===== src/rtl/sensor_scan_sequencer.sv =====
// Autonomous scan sequencer for DataAcquisitionIP_core.
// Walks an 8-entry command table, runs one core measurement per eligible
// slot and queues tagged results in a local FIFO for the CPU to drain.
module sensor_scan_sequencer #(
  parameter int FIFO_DEPTH     = 8,
  parameter int TIMEOUT_CYCLES = 4096
) (
  input  logic                         Clk,
  input  logic                         Rst,
  input  logic                         Start,
  input  logic                         Abort,
  input  logic                         Continuous,
  input  logic [7:0]                   SlotEnable,
  input  logic [255:0]                 SlotCommand,
  output logic [31:0]                  CPUCommand,
  output logic                         STATUS_CLEAR,
  input  logic [31:0]                  ResultForCPU,
  input  logic [2:0]                   StatusBits,
  input  logic                         FifoRdEn,
  output logic [36:0]                  FifoData,
  output logic                         FifoEmpty,
  output logic                         FifoFull,
  output logic [$clog2(FIFO_DEPTH):0]  FifoCount,
  output logic                         Busy,
  output logic                         ScanDone,
  output logic                         Fault
);

  localparam int AW = $clog2(FIFO_DEPTH);
  localparam int CW = AW + 1;
  localparam int TW = $clog2(TIMEOUT_CYCLES) + 1;

  typedef enum logic [2:0] {
    S_IDLE      = 3'd0,
    S_SELECT    = 3'd1,
    S_ISSUE     = 3'd2,
    S_WAIT_DONE = 3'd3,
    S_CAPTURE   = 3'd4,
    S_CLEAR     = 3'd5,
    S_SETTLE    = 3'd6,
    S_FAULT     = 3'd7
  } state_t;

  state_t          state_r, state_s;
  logic [2:0]      ptr_r, ptr_s;
  logic            abort_r, abort_s;
  logic [TW-1:0]   tmo_r, tmo_s;
  logic [31:0]     cmd_s;
  logic            scan_done_s;
  logic            push_s;
  logic [36:0]     push_data_s;
  logic [31:0]     slot_cmd_s;
  logic            eligible_s;
  logic            abort_eff_s;

  logic [36:0]     mem_r [FIFO_DEPTH];
  logic [AW-1:0]   wr_ptr_r, rd_ptr_r, rd_next_s;
  logic [CW-1:0]   count_s, count_less_pop_s;
  logic            pop_s;
  logic [36:0]     head_s;

  // A zero command never starts the core, so such a slot is treated as disabled.
  assign slot_cmd_s  = SlotCommand[{ptr_r, 5'd0} +: 32];
  assign eligible_s  = SlotEnable[ptr_r] & (slot_cmd_s != 32'd0);
  // An Abort arriving this cycle acts as if it were already latched.
  assign abort_eff_s = abort_r | Abort;

  // Next-state and datapath decisions for the scan controller.
  always_comb begin
    state_s     = state_r;
    ptr_s       = ptr_r;
    abort_s     = abort_r;
    tmo_s       = tmo_r;
    cmd_s       = CPUCommand;
    scan_done_s = 1'b0;
    push_s      = 1'b0;
    push_data_s = 37'd0;
    case (state_r)
      S_IDLE: begin
        abort_s = 1'b0;
        if (Start) begin
          ptr_s   = 3'd0;
          state_s = S_SELECT;
        end else begin
          state_s = S_IDLE;
        end
      end
      S_SELECT: begin
        if (abort_eff_s) begin
          state_s     = S_IDLE;
          abort_s     = 1'b0;
          scan_done_s = 1'b1;
        end else if (eligible_s) begin
          cmd_s   = slot_cmd_s;
          state_s = S_ISSUE;
        end else if (ptr_r != 3'd7) begin
          ptr_s = ptr_r + 3'd1;
        end else if (Continuous) begin
          ptr_s = 3'd0;
        end else begin
          state_s     = S_IDLE;
          scan_done_s = 1'b1;
        end
      end
      S_ISSUE: begin
        abort_s = abort_eff_s;
        // Busy or done proves the core took the command; drop it so the
        // core cannot restart when it returns to idle.
        if (StatusBits[2] | StatusBits[0]) begin
          cmd_s   = 32'd0;
          tmo_s   = TW'(0);
          state_s = S_WAIT_DONE;
        end else begin
          state_s = S_ISSUE;
        end
      end
      S_WAIT_DONE: begin
        abort_s = abort_eff_s;
        if (StatusBits[0]) begin
          state_s = S_CAPTURE;
        end else if (tmo_r == TW'(TIMEOUT_CYCLES - 1)) begin
          push_s      = ~FifoFull;
          push_data_s = {1'b1, ptr_r, 1'b0, 32'd0};
          state_s     = S_FAULT;
        end else begin
          tmo_s = tmo_r + TW'(1);
        end
      end
      S_CAPTURE: begin
        abort_s = abort_eff_s;
        if (abort_eff_s) begin
          state_s = S_CLEAR;
        end else if (!FifoFull) begin
          push_s      = 1'b1;
          push_data_s = {1'b0, ptr_r, StatusBits[1], ResultForCPU};
          state_s     = S_CLEAR;
        end else begin
          state_s = S_CAPTURE;
        end
      end
      S_CLEAR: begin
        abort_s = abort_eff_s;
        state_s = S_SETTLE;
      end
      S_SETTLE: begin
        abort_s = abort_eff_s;
        if (StatusBits[0]) begin
          state_s = S_SETTLE;
        end else if (abort_eff_s) begin
          state_s     = S_IDLE;
          abort_s     = 1'b0;
          scan_done_s = 1'b1;
        end else if (ptr_r != 3'd7) begin
          ptr_s   = ptr_r + 3'd1;
          state_s = S_SELECT;
        end else if (Continuous) begin
          ptr_s   = 3'd0;
          state_s = S_SELECT;
        end else begin
          state_s     = S_IDLE;
          scan_done_s = 1'b1;
        end
      end
      S_FAULT: begin
        abort_s = 1'b0;
        state_s = S_FAULT;
      end
      default: begin
        state_s = S_IDLE;
        abort_s = 1'b0;
        cmd_s   = 32'd0;
      end
    endcase
  end

  // Controller state and registered control outputs.
  always_ff @(posedge Clk) begin
    if (Rst) begin
      state_r      <= S_IDLE;
      ptr_r        <= 3'd0;
      abort_r      <= 1'b0;
      tmo_r        <= TW'(0);
      CPUCommand   <= 32'd0;
      STATUS_CLEAR <= 1'b0;
      Busy         <= 1'b0;
      ScanDone     <= 1'b0;
      Fault        <= 1'b0;
    end else begin
      state_r      <= state_s;
      ptr_r        <= ptr_s;
      abort_r      <= abort_s;
      tmo_r        <= tmo_s;
      CPUCommand   <= cmd_s;
      STATUS_CLEAR <= (state_s == S_CLEAR);
      Busy         <= (state_s != S_IDLE) && (state_s != S_FAULT);
      ScanDone     <= scan_done_s;
      Fault        <= (state_s == S_FAULT);
    end
  end

  // Pushes are only issued when not full, so only the pop needs guarding.
  assign pop_s            = FifoRdEn & ~FifoEmpty;
  assign count_less_pop_s = FifoCount - CW'(pop_s);
  assign count_s          = count_less_pop_s + CW'(push_s);
  assign rd_next_s        = rd_ptr_r + AW'(pop_s);

  // Head entry for the next cycle; bypass the write when the FIFO drains to the new entry.
  always_comb begin
    if (count_s == CW'(0)) begin
      head_s = 37'd0;
    end else if (push_s && (count_less_pop_s == CW'(0))) begin
      head_s = push_data_s;
    end else begin
      head_s = mem_r[rd_next_s];
    end
  end

  // Result storage; contents are only visible once the count covers them.
  always_ff @(posedge Clk) begin
    if (push_s) begin
      mem_r[wr_ptr_r] <= push_data_s;
    end else begin
      mem_r[wr_ptr_r] <= mem_r[wr_ptr_r];
    end
  end

  // FIFO pointers, occupancy and registered head/flags.
  always_ff @(posedge Clk) begin
    if (Rst) begin
      wr_ptr_r  <= AW'(0);
      rd_ptr_r  <= AW'(0);
      FifoCount <= CW'(0);
      FifoData  <= 37'd0;
      FifoEmpty <= 1'b1;
      FifoFull  <= 1'b0;
    end else begin
      wr_ptr_r  <= wr_ptr_r + AW'(push_s);
      rd_ptr_r  <= rd_next_s;
      FifoCount <= count_s;
      FifoData  <= head_s;
      FifoEmpty <= (count_s == CW'(0));
      FifoFull  <= (count_s == CW'(FIFO_DEPTH));
    end
  end

endmodule


===== config.mk =====
export PLATFORM = ihp-sg13g2
export DESIGN_NAME = sensor_scan_sequencer
export DESIGN_NICKNAME = d
export VERILOG_FILES = /design/src/rtl/sensor_scan_sequencer.sv
export SDC_FILE = /design/constraint.sdc
export NUM_CORES = 1
export LEC_CHECK = 0
export BUFFER_PORTS_ARGS = -buffer_cell sg13g2_buf_2
export CELL_PAD_IN_SITES_DETAIL_PLACEMENT = 2
export CELL_PAD_IN_SITES_GLOBAL_PLACEMENT = 2
export CORE_AREA = 20 20 322 355
export DETAILED_ROUTE_END_ITERATION = 10
export DIE_AREA = 0 0 342 375
export HOLD_SLACK_MARGIN = 0.06
export PLACE_DENSITY = 0.94
export SLEW_MARGIN = 40
export SYNTH_ARGS = -nofsm -noshare
export SYNTH_HDL_FRONTEND = slang
export SYNTH_SLANG_ARGS = --single-unit

===== constraint.sdc =====
create_clock -name Clk -period 2.28 [get_ports Clk]
set_clock_uncertainty 0.1 [all_clocks]
set_input_delay 0.114 -clock Clk [delete_from_list [all_inputs] [get_ports Clk]]
set_output_delay 0.114 -clock Clk [all_outputs]
set_load 0.1 [all_outputs]

==> results of run 1 <==
-- final cells by class --
cell class	count	area, sq um
tie cells	401	2910
flip-flops and latches	401	19650
repair buffers	769	7212
fillers	5973	48920
clock inverters	1	5.443
inverters	19	108.9
multi-input cells	1408	17330
clock buffers	66	2994
-- cells in the mapped netlist, types with 37 or more instances --
| cell type | n |
|---|---|
| nor2_1 | 89 |
| nand2_1 | 353 |
| buf_1 | 118 |
| dfrbpq_1 | 401 |
| mux2_1 | 70 |
| buf_4 | 41 |
| nor2b_1 | 40 |
| and2_1 | 75 |
| mux4_1 | 140 |
| a22oi_1 | 37 |
| buf_2 | 64 |
| o21ai_1 | 321 |
| nand3_1 | 99 |
-- worst reg2reg max path, stage by stage (launching register included) --
cell and delay (ns):
dfrbpq_1 0.22, buf_2 0.15, buf_8 0.13, mux4_1 0.30
mux2_1 0.20, nor4_2 0.21, nand4_1 0.21, o21ai_1 0.18
buf_8 0.13, buf_8 0.08, buf_8 0.07, or2_1 0.08
nand3_1 0.12
-- routing by layer --
| layer | global-route usage (%) | up-vias | wire length, um |
|---|---|---|---|
| Metal1 | - | 9347 | - |
| Metal2 | 36.48 | 10795 | 78320 |
| Metal3 | 18.07 | 1012 | 52990 |
| Metal4 | 1.449 | 4 | 10740 |
| Metal5 | 0 | - | 18 |
-- what timing repair did --
action | CTS | global route
setup endpoints to repair | 11 | 180
hold buffers | 35 | 0
gates resized for setup | 3 | 26
pin swaps | 1 | 15
setup buffers | 2 | 18
hold endpoints to repair | 43 | 0
-- worst paths after layout --
kind                            endpoint              startpoint  slack [ns]
max          CPUCommand[24]$_SDFFE_PP0P_   ptr_r[0]$_SDFFE_PP0P_       -0.04
min           CPUCommand[6]$_SDFFE_PP0P_                     Rst        0.15
max reg2reg  CPUCommand[24]$_SDFFE_PP0P_   ptr_r[0]$_SDFFE_PP0P_       -0.04
min reg2reg       mem_r[2][28]$_DFFE_PP_  mem_r[2][28]$_DFFE_PP_        0.19
-- sequential cells by signal, summed over array words and instances, names as in the netlist --
register and flops:
FifoData 37, FifoEmpty 1, abort_r 1, ScanDone 1
FifoCount 4, rd_ptr_r 3, Busy 1, CPUCommand 32
ptr_r 3, tmo_r 13, wr_ptr_r 3, FifoFull 1
mem_r 296, STATUS_CLEAR 1, Fault 1, state_r 3
-- stage by stage --
stage	total power, mW	TNS (ns)	hold slack [ns]
finish	18.64	-0.1553	0.1516
detailed placement	11.93	-0.01704	0.1782
global placement	11.84	0	0.1704
global route	18.97	-2.118	0.1754
CTS	18.44	0	0.1179
floorplan	11.30	0	0.1542
-- kinds of logic after synthesis --
family          synth area share, %
compound gates                9.311
xor+xnor                     0.2922
buf+inv                       7.027
flops                         49.44
mux                           16.62
other cells                 0.01826
simple gates                  17.29
-- power breakdown --
part / switching (mW) / internal [mW] / total (mW)
Clock: 2.39 / 4.21 / 6.60
Sequential: 0.0575 / 9.66 / 9.72
Combinational: 1.32 / 1.00 / 2.32
==> results_dict.tcl, run 1 <==
set metrics [dict create \
    status "finished with violations" \
    violated_checks "negative setup slack" \
    cts_buffers 60 \
    start_util_pct 40.09 \
    place_worst_setup_slack_ns -0.01704 \
    final_hold_viol_count 0 \
    drc 0 \
    period_share_pct 101.8 \
    clkSinkCount 401 \
    cp.depth 12 \
    globalRouteTotalUtil_pct 13.51 \
    floorplan.core_area_sq_um 99130 \
    timing.final.setup_violations 7 \
    syn_avg_cell_area_sq_um 19.15 \
    fanout_violations 0 \
    finalNetCount 3365 \
    timing.critical_path.slowest_stage_cell "mux4_1" \
    layout.cells.most_common_list "buf_2 (427), tiehi (401), dfrbpq_1 (400)" \
    clockRootBuffer "buf_16" \
    route.detailed.vias_per_inst 6.903 \
    cts.path.max_buffers 3 \
    max-slew-margin-rel_pct 84.79 \
    p_leak_nw 3342 \
    ys_warn_count 1 \
    post-route-worst-setup-slack_ns -0.04007 \
    worstSetupPathType "flop to flop" \
    synth.yosys.seq_area_share_pct 49.44 \
    postPlaceCellArea_sq_um 46340 \
    ys_seq_elements 401 \
    post-place-cells 2943 \
    synth_cells 2075 \
    clk-insertion-delay-late_ns 0.30 \
    final_antenna_net_count 0 \
    io_pins 384 \
    finish.cell_count_without_fillers 3065 \
    drtPass1Iterations 5 \
    detailed_place_hpwl_um 100100 \
    critPathMaxFanout 8 \
    area_added_between_synthesis_and_finish_pct 26.35 \
    crit_buf_inv 5 \
    grt_antenna_before_repair 0 \
    post_synth_main_area_contributors "dfrbpq_1 (49%), mux4_1 (13%), o21ai_1 (7.3%), nand2_1 (6.4%), mux2_1 (3.2%)" \
    final_core_util_pct 50.65 \
    report.final.slew_viol_count 0 \
    grt_max_degree 9 \
    f_max_ghz 0.4310 \
    min_path_cells 5 \
    critical_path_arrival_ns 2.37 \
    path_delay_family "simple AND/OR/NAND/NOR gates" \
    grt_overflow 0 \
    wire_length_of_the_first_global_routing_pass_um 194300 \
    layout.cell_area.non_filler_sq_um 50210 \
    drt_first_iter_violations 1691 \
    yosys_most_used_dff "dfrbpq_1" \
    tritoncts "built" \
    detailroute.via_count 21158 \
    yosysUniqueCellTypes 39 \
    layout_commonest_cell "buf_2" \
    power.ir.vdd_worst_mv 9.516 \
    gp_congestion 0.7021 \
    worstSetupStartpointType "flop" \
    clk_transition_reported_paths_ns 0.03 \
    die_width_um 342 \
    place.port_buffers 383 \
    core.rowCount 87 \
    synth.cell_area_sq_um 39740 \
    max_cap_viol_count 0 \
    netlist.area_leader.share_pct 49.44 \
    wl_per_cell_um 46.35 \
    critical_path.max_stage_delay_ns 0.30 \
    crit_required_ns 2.33 \
    drt_wirelength_um 142100 \
    dieArea_sq_um 128300 \
    timing.critical_path.cells "buf_2 > buf_8 > mux4_1 > mux2_1 > nor4_2 > nand4_1 > o21ai_1 > buf_8 > buf_8 > buf_8 > or2_1 > nand3_1" \
    ff2ff_path_depth 12 \
    well_tap_count 0 \
    cts-htree-levels 3 \
    layout-drive-gt1-share_pct 18.92 \
    timing.hold.worst.class "input pin to flop" \
    critPathMostFrequentCell "buf_8" \
    fp.dieH_um 375 \
    first_global_vias 21444 \
    antenna-diode-count 0 \
    post-synth-top-area-cell "dfrbpq_1" \
    endpoint_kind "flop" \
    powerDensity_nw_per_um2 371.3 \
    final.min_clock_period_ns 2.320 \
    worst-slew-pin-transition_ns 0.3813 \
]
No activity file was read; power rests on OpenSTA's default activity.
==> run 2, diff against run 1 <==
--- a/config.mk
+++ b/config.mk
@@ -12,7 +12,7 @@
 export DETAILED_ROUTE_END_ITERATION = 10
 export DIE_AREA = 0 0 342 375
 export HOLD_SLACK_MARGIN = 0.06
-export PLACE_DENSITY = 0.94
+export PLACE_DENSITY = 0.8
 export SLEW_MARGIN = 40
 export SYNTH_ARGS = -nofsm -noshare
 export SYNTH_HDL_FRONTEND = slang
==> constraint.sdc (replaced) <==
create_clock -name Clk -period 2.28 [get_ports Clk]
set_clock_uncertainty 0.1 [all_clocks]
set_input_delay 0.456 -clock Clk [delete_from_list [all_inputs] [get_ports Clk]]
set_output_delay 0.456 -clock Clk [all_outputs]
set_load 0.1 [all_outputs]
==> results_dict.tcl, run 2 (synthesized netlist as in run 1, its figures left out) <==
set metrics [dict create \
    status "finished, final reports clean" \
    wire_length_of_the_first_global_routing_pass_um 162200 \
    timing.hold.worst.class "flop to flop" \
    cp.depth 13 \
    tritoncts "built" \
    power_frac_comb_pct 11.7 \
    drc 0 \
    area_added_between_synthesis_and_finish_pct 24.99 \
    antenna-diode-count 0 \
    setup_total_negative_slack_ns 0 \
    wl_per_cell_um 36.64 \
    critical_path_arrival_ns 2.25 \
    cts_buffers 60 \
    path_delay_family "buffers and inverters" \
    clock_power_share_pct 35.1 \
    well_tap_count 0 \
    clk_transition_reported_paths_ns 0.02 \
    postPlaceCellArea_sq_um 46450 \
    finalNetCount 3303 \
    multi_input_area_sq_um 17300 \
    setup.reg_to_reg.worst_slack_ns 0.09 \
    worstSetupPathType "flop to flop" \
    cts-htree-levels 3 \
    p_switching_mw 3.421 \
    cts_hold_buf 0 \
    powerDensity_nw_per_um2 367.5 \
    grt_antenna_before_repair 0 \
    final_hold_viol_count 0 \
    start_util_pct 40.09 \
    power.sequential.fraction_pct 53.3 \
    area.sequential_sq_um 19650 \
    drt_wirelength_um 110000 \
    power_report.internal_total_mw 14.83 \
    layout.cell_area.non_filler_sq_um 49670 \
    crit_buf_inv 6 \
    drtPass1Iterations 5 \
    crit_required_ns 2.34 \
    ff2ff_path_depth 13 \
    endpoint_kind "flop" \
    clockRootBuffer "buf_16" \
    drt_first_iter_violations 987 \
    clk-insertion-delay-late_ns 0.29 \
    timing.critical_path.slowest_stage_cell "mux4_1" \
    critPathMostFrequentCell "buf_8" \
    globalRouteTotalUtil_pct 10.96 \
    detailed_place_hpwl_um 89170 \
    hold_path_end "mem_r[3][23]$_DFFE_PP_" \
    finish.cell_count_without_fillers 3003 \
    switching_share_pct 18.74 \
    largest_register_ff_count 296 \
    detailroute.via_count 18152 \
    die_width_um 342 \
    min_path_cells 2 \
    final.min_clock_period_ns 2.192 \
    io_pins 384 \
    worstSetupStartpointType "flop" \
    r2r_start "ptr_r[0]$_SDFFE_PP0P_" \
    layout-drive-gt1-share_pct 20.35 \
    final_antenna_net_count 0 \
    biggest_regs "mem_r (296), FifoData (37), CPUCommand (32)" \
    grt_max_degree 9 \
    post-place-cells 2926 \
    place.port_buffers 383 \
    critPathMaxFanout 8 \
    p_leak_nw 3334 \
    final.fill_count 6094 \
    cts.path.max_buffers 3 \
    worst-slew-pin-transition_ns 0.4657 \
    timing.critical_path.cells "buf_8 > buf_1 > buf_8 > mux4_1 > mux2_1 > nor4_2 > nand4_1 > o21ai_1 > buf_4 > buf_8 > buf_2 > nor2_1 > nand3b_1" \
    first_global_vias 20035 \
    critical_path.max_stage_delay_ns 0.24 \
    report.final.slew_viol_count 0 \
    max_cap_viol_count 0 \
    route.detailed.vias_per_inst 6.045 \
    largest-register "mem_r" \
    max-slew-margin-rel_pct 81.43 \
    period_share_pct 96.16 \
    critical_path.reg2reg.endpoint "CPUCommand[0]$_SDFFE_PP0P_" \
    fp.dieH_um 375 \
    power.ir.vdd_worst_mv 14.26 \
    core.rowCount 87 \
    floorplan.core_area_sq_um 99130 \
    layout_commonest_cell "buf_2" \
    f_max_ghz 0.4561 \
    dieArea_sq_um 128300 \
    timing.final.setup_violations 0 \
    clkSinkCount 401 \
    hold_start "mem_r[3][23]$_DFFE_PP_" \
    fanout_violations 0 \
    totalPowerFinal_mw 18.26 \
    grt_overflow 0 \
    layout.cells.most_common_list "buf_2 (435), tiehi (401), dfrbpq_1 (399)" \
    gp_congestion 0.7075 \
]
==> run 2: cell types whose count changed in the layout (fill, tap and decap cells not counted), sizes merged <==
cell / before / now
dlygate4sd3: 35 / 0
buf: 800 / 773
==> run 2: layout make-up <==
cell class | instances | share of cell area, %
multi-input cells | 1408 | 34.84
inverters | 19 | 0.2192
flip-flops and latches | 401 | 39.56
tie cells | 401 | 5.859
clock inverters | 1 | 0.01096
repair buffers | 707 | 13.49
clock buffers | 66 | 6.027
==> run 2: layer usage <==
layer   share of wire (%)  vias to the layer above  routed length (um)  GRT usage (%)
Metal1                  -                     9212                   -              -
Metal3                 41                      225               45390          16.31
Metal5              0.039                        -                  43              0
Metal2                 57                     8713               62620          28.49
Metal4                1.8                        2                1967         0.2316
==> run 2: power by group through the flow <==
stage	Combinational, mW	Clock, mW	Sequential (mW)
6_report	2.13	6.40	9.73
4_1_cts	2.10	6.46	9.72
5_1_grt	2.26	6.70	9.73
2_1_floorplan	1.25	0	10.1
3_5_place_dp	2.09	0	9.80
3_3_place_gp	2.04	0	9.80
==> run 2: worst min-delay path: cells and delay by family (launching register included) <==
kind	cells	cell delay, ns
compound gates	1	0.04
flops	1	0.17
simple gates	1	0.04
==> run 2: what timing repair did <==
| item | in CTS | in global routing |
|---|---|---|
| pin swaps | 3 | 13 |
| setup buffers | 2 | 8 |
| setup endpoints to repair | 39 | 43 |
| resized for setup | 10 | 24 |
==> run 2: worst max path at each step <==
stage               slack [ns]                           to                   from
CTS                       0.02  CPUCommand[22]$_SDFFE_PP0P_  ptr_r[0]$_SDFFE_PP0P_
detailed placement       -0.29  CPUCommand[22]$_SDFFE_PP0P_  ptr_r[0]$_SDFFE_PP0P_
finish                    0.09   CPUCommand[0]$_SDFFE_PP0P_  ptr_r[0]$_SDFFE_PP0P_
global placement         -0.06  CPUCommand[25]$_SDFFE_PP0P_  ptr_r[2]$_SDFFE_PP0P_
floorplan                 0.29      FifoData[18]$_SDFF_PP0_               FifoRdEn
global route             -0.03              Busy$_SDFF_PP0_  ptr_r[0]$_SDFFE_PP0P_
==> run 2: metrics by stage <==
stage	setup slack [ns]	hold WS, ns	util [%]
6_report	0.08754	0.1808	50.10
5_1_grt	-0.02694	0.1931	50.10
4_1_cts	0.02456	0.1835	49.94
3_5_place_dp	-0.2862	0.1758	46.86
3_3_place_gp	-0.05759	0.1706	46.85
2_1_floorplan	0.2863	0.1622	-
==> run 3, diff against run 2 <==
--- a/config.mk
+++ b/config.mk
@@ -12,7 +12,7 @@
 export DETAILED_ROUTE_END_ITERATION = 10
 export DIE_AREA = 0 0 342 375
 export HOLD_SLACK_MARGIN = 0.06
-export PLACE_DENSITY = 0.8
+export PLACE_DENSITY_LB_ADDON = 0.1
 export SLEW_MARGIN = 40
 export SYNTH_ARGS = -nofsm -noshare
 export SYNTH_HDL_FRONTEND = slang
==> results_dict.tcl, run 3 (synthesized netlist as in run 1, its figures left out) <==
set metrics [dict create \
    status "finished, final reports clean" \
    core.rowCount 87 \
    floorplan.core_area_sq_um 99130 \
    drc 0 \
    report.final.slew_viol_count 0 \
    biggest_regs "mem_r (296), FifoData (37), CPUCommand (32)" \
    power_report.internal_total_mw 14.92 \
    layout.cells.most_common_list "buf_2 (454), tiehi (401), dfrbpq_1 (399)" \
    timing.critical_path.cells "buf_8 > buf_4 > buf_2 > mux4_1 > mux2_1 > nor4_2 > nand4_1 > o21ai_1 > buf_2 > buf_8 > buf_1 > nand3_1 > nand3b_1" \
    place.port_buffers 383 \
    final.hold.worst_slack_ns 0.1811 \
    cts.path.max_buffers 3 \
    die_width_um 342 \
    worst-slew-pin-transition_ns 0.5755 \
    first_global_vias 19818 \
    endpoint_kind "flop" \
    timing.critical_path.slowest_stage_cell "mux4_1" \
    start_util_pct 40.09 \
    critPathMaxFanout 8 \
    final_antenna_net_count 0 \
    finalNetCount 3308 \
    crit_required_ns 2.35 \
    worstSetupPathType "flop to flop" \
    max-slew-margin-rel_pct 77.05 \
    gp_congestion 0.6874 \
    metal4_wirelength_um 1913 \
    timing.hold.worst.class "flop to flop" \
    p_switching_mw 3.441 \
    dieArea_sq_um 128300 \
    clkSinkCount 401 \
    period_share_pct 96.97 \
    area_added_between_synthesis_and_finish_pct 25.20 \
    tritoncts "built" \
    clk_transition_reported_paths_ns 0.03 \
    final_core_util_pct 50.19 \
    power_frac_comb_pct 12.2 \
    fp.dieH_um 375 \
    drt_wirelength_um 110000 \
    wl_metal2_um 61350 \
    final_hold_viol_count 0 \
    cts-htree-levels 3 \
    critical_path.max_stage_delay_ns 0.23 \
    drtPass1Iterations 5 \
    io_pins 384 \
    crit_path_start "ptr_r[0]$_SDFFE_PP0P_" \
    detailroute.via_count 17897 \
    largest_register_ff_count 296 \
    fanout_violations 0 \
    cts_hold_buf 0 \
    grt_antenna_before_repair 0 \
    grt_max_degree 9 \
    route.detailed.vias_per_inst 5.950 \
    layout-drive-gt1-share_pct 20.64 \
    worstSetupStartpointType "flop" \
    power.sequential.fraction_pct 53.0 \
    clock_power_share_pct 34.9 \
    detailed_place_hpwl_um 89500 \
    hold_start "mem_r[5][26]$_DFFE_PP_" \
    final.min_clock_period_ns 2.211 \
    grt_overflow 0 \
    routed_wl_metal3_um 46680 \
    switching_share_pct 18.73 \
    power.ir.vdd_worst_mv 17.37 \
    f_max_ghz 0.4523 \
    max_cap_viol_count 0 \
    wire_length_of_the_first_global_routing_pass_um 161200 \
    timing.final.setup_violations 0 \
    clk-insertion-delay-late_ns 0.30 \
    powerDensity_nw_per_um2 369.2 \
    clockRootBuffer "buf_16" \
    globalRouteTotalUtil_pct 10.93 \
    antenna-diode-count 0 \
    p_leak_nw 3335 \
    well_tap_count 0 \
    layout_commonest_cell "buf_2" \
    wl_per_cell_um 36.56 \
    drt_first_iter_violations 725 \
    r2r_start "ptr_r[0]$_SDFFE_PP0P_" \
    largest-register "mem_r" \
    critical_path_arrival_ns 2.28 \
    cts_buffers 60 \
]
==> run 3: power groups by stage <==
stage	registers [mW]	logic (mW)	clock network [mW]
after floorplan	10.1	1.25	0
after global placement	9.81	2.19	0
after detailed placement	9.81	2.21	0
after CTS	9.73	2.22	6.47
after global routing	9.73	2.37	6.71
final	9.73	2.23	6.41
==> run 3: worst max-delay path, delay by kind of cell, from the launching register on <==
| kind | cells | cell delay, ns |
|---|---|---|
| buffers and inverters | 6 | 0.73 |
| muxes | 2 | 0.38 |
| DFF | 1 | 0.19 |
| AOI/OAI and AO/OA | 1 | 0.13 |
| and+or+nand+nor | 4 | 0.56 |
==> run 3: timing repair <==
item,4_1_cts,5_1_grt
pin swaps,0,5
setup buffers,0,7
endpoints found under the setup margin,6,65
resized for setup,4,17
==> run 3: metal layers <==
| layer | global-route usage, % | share of wire, % |
|---|---|---|
| Metal5 | 0 | 0.038 |
| Metal4 | 0.2349 | 1.7 |
| Metal3 | 16.70 | 42 |
| Metal2 | 27.89 | 56 |
==> run 3: area by class of cell <==
class	instances	area, sq um
clock buffers	66	2994
clock inverters	1	5.443
fillers	6059	49380
inverters	19	108.9
multi-input cells	1408	17300
flip-flops and latches	401	19650
tie cells	401	2910
repair buffers	712	6786
==> run 3: final timing paths <==
check / cells after the start / end / slack, ns
max: 13 / CPUCommand[0]$_SDFFE_PP0P_ / 0.07
min reg2reg: 2 / mem_r[5][26]$_DFFE_PP_ / 0.18
max reg2reg: 13 / CPUCommand[0]$_SDFFE_PP0P_ / 0.07
min: 2 / mem_r[5][26]$_DFFE_PP_ / 0.18
==> run 3: through the flow <==
step	setup slack (ns)	cells	setup TNS (ns)	power (mW)	area, sq um
floorplan	0.2863	2475	0	11.30	42640
global placement	0.004635	2931	0	11.99	46600
detailed placement	-0.05518	2934	-0.5284	12.02	46630
CTS	0.01406	3001	0	18.43	49640
global route	-0.03176	3008	-0.2489	18.81	49750
finish	0.06917	3008	0	18.37	49750
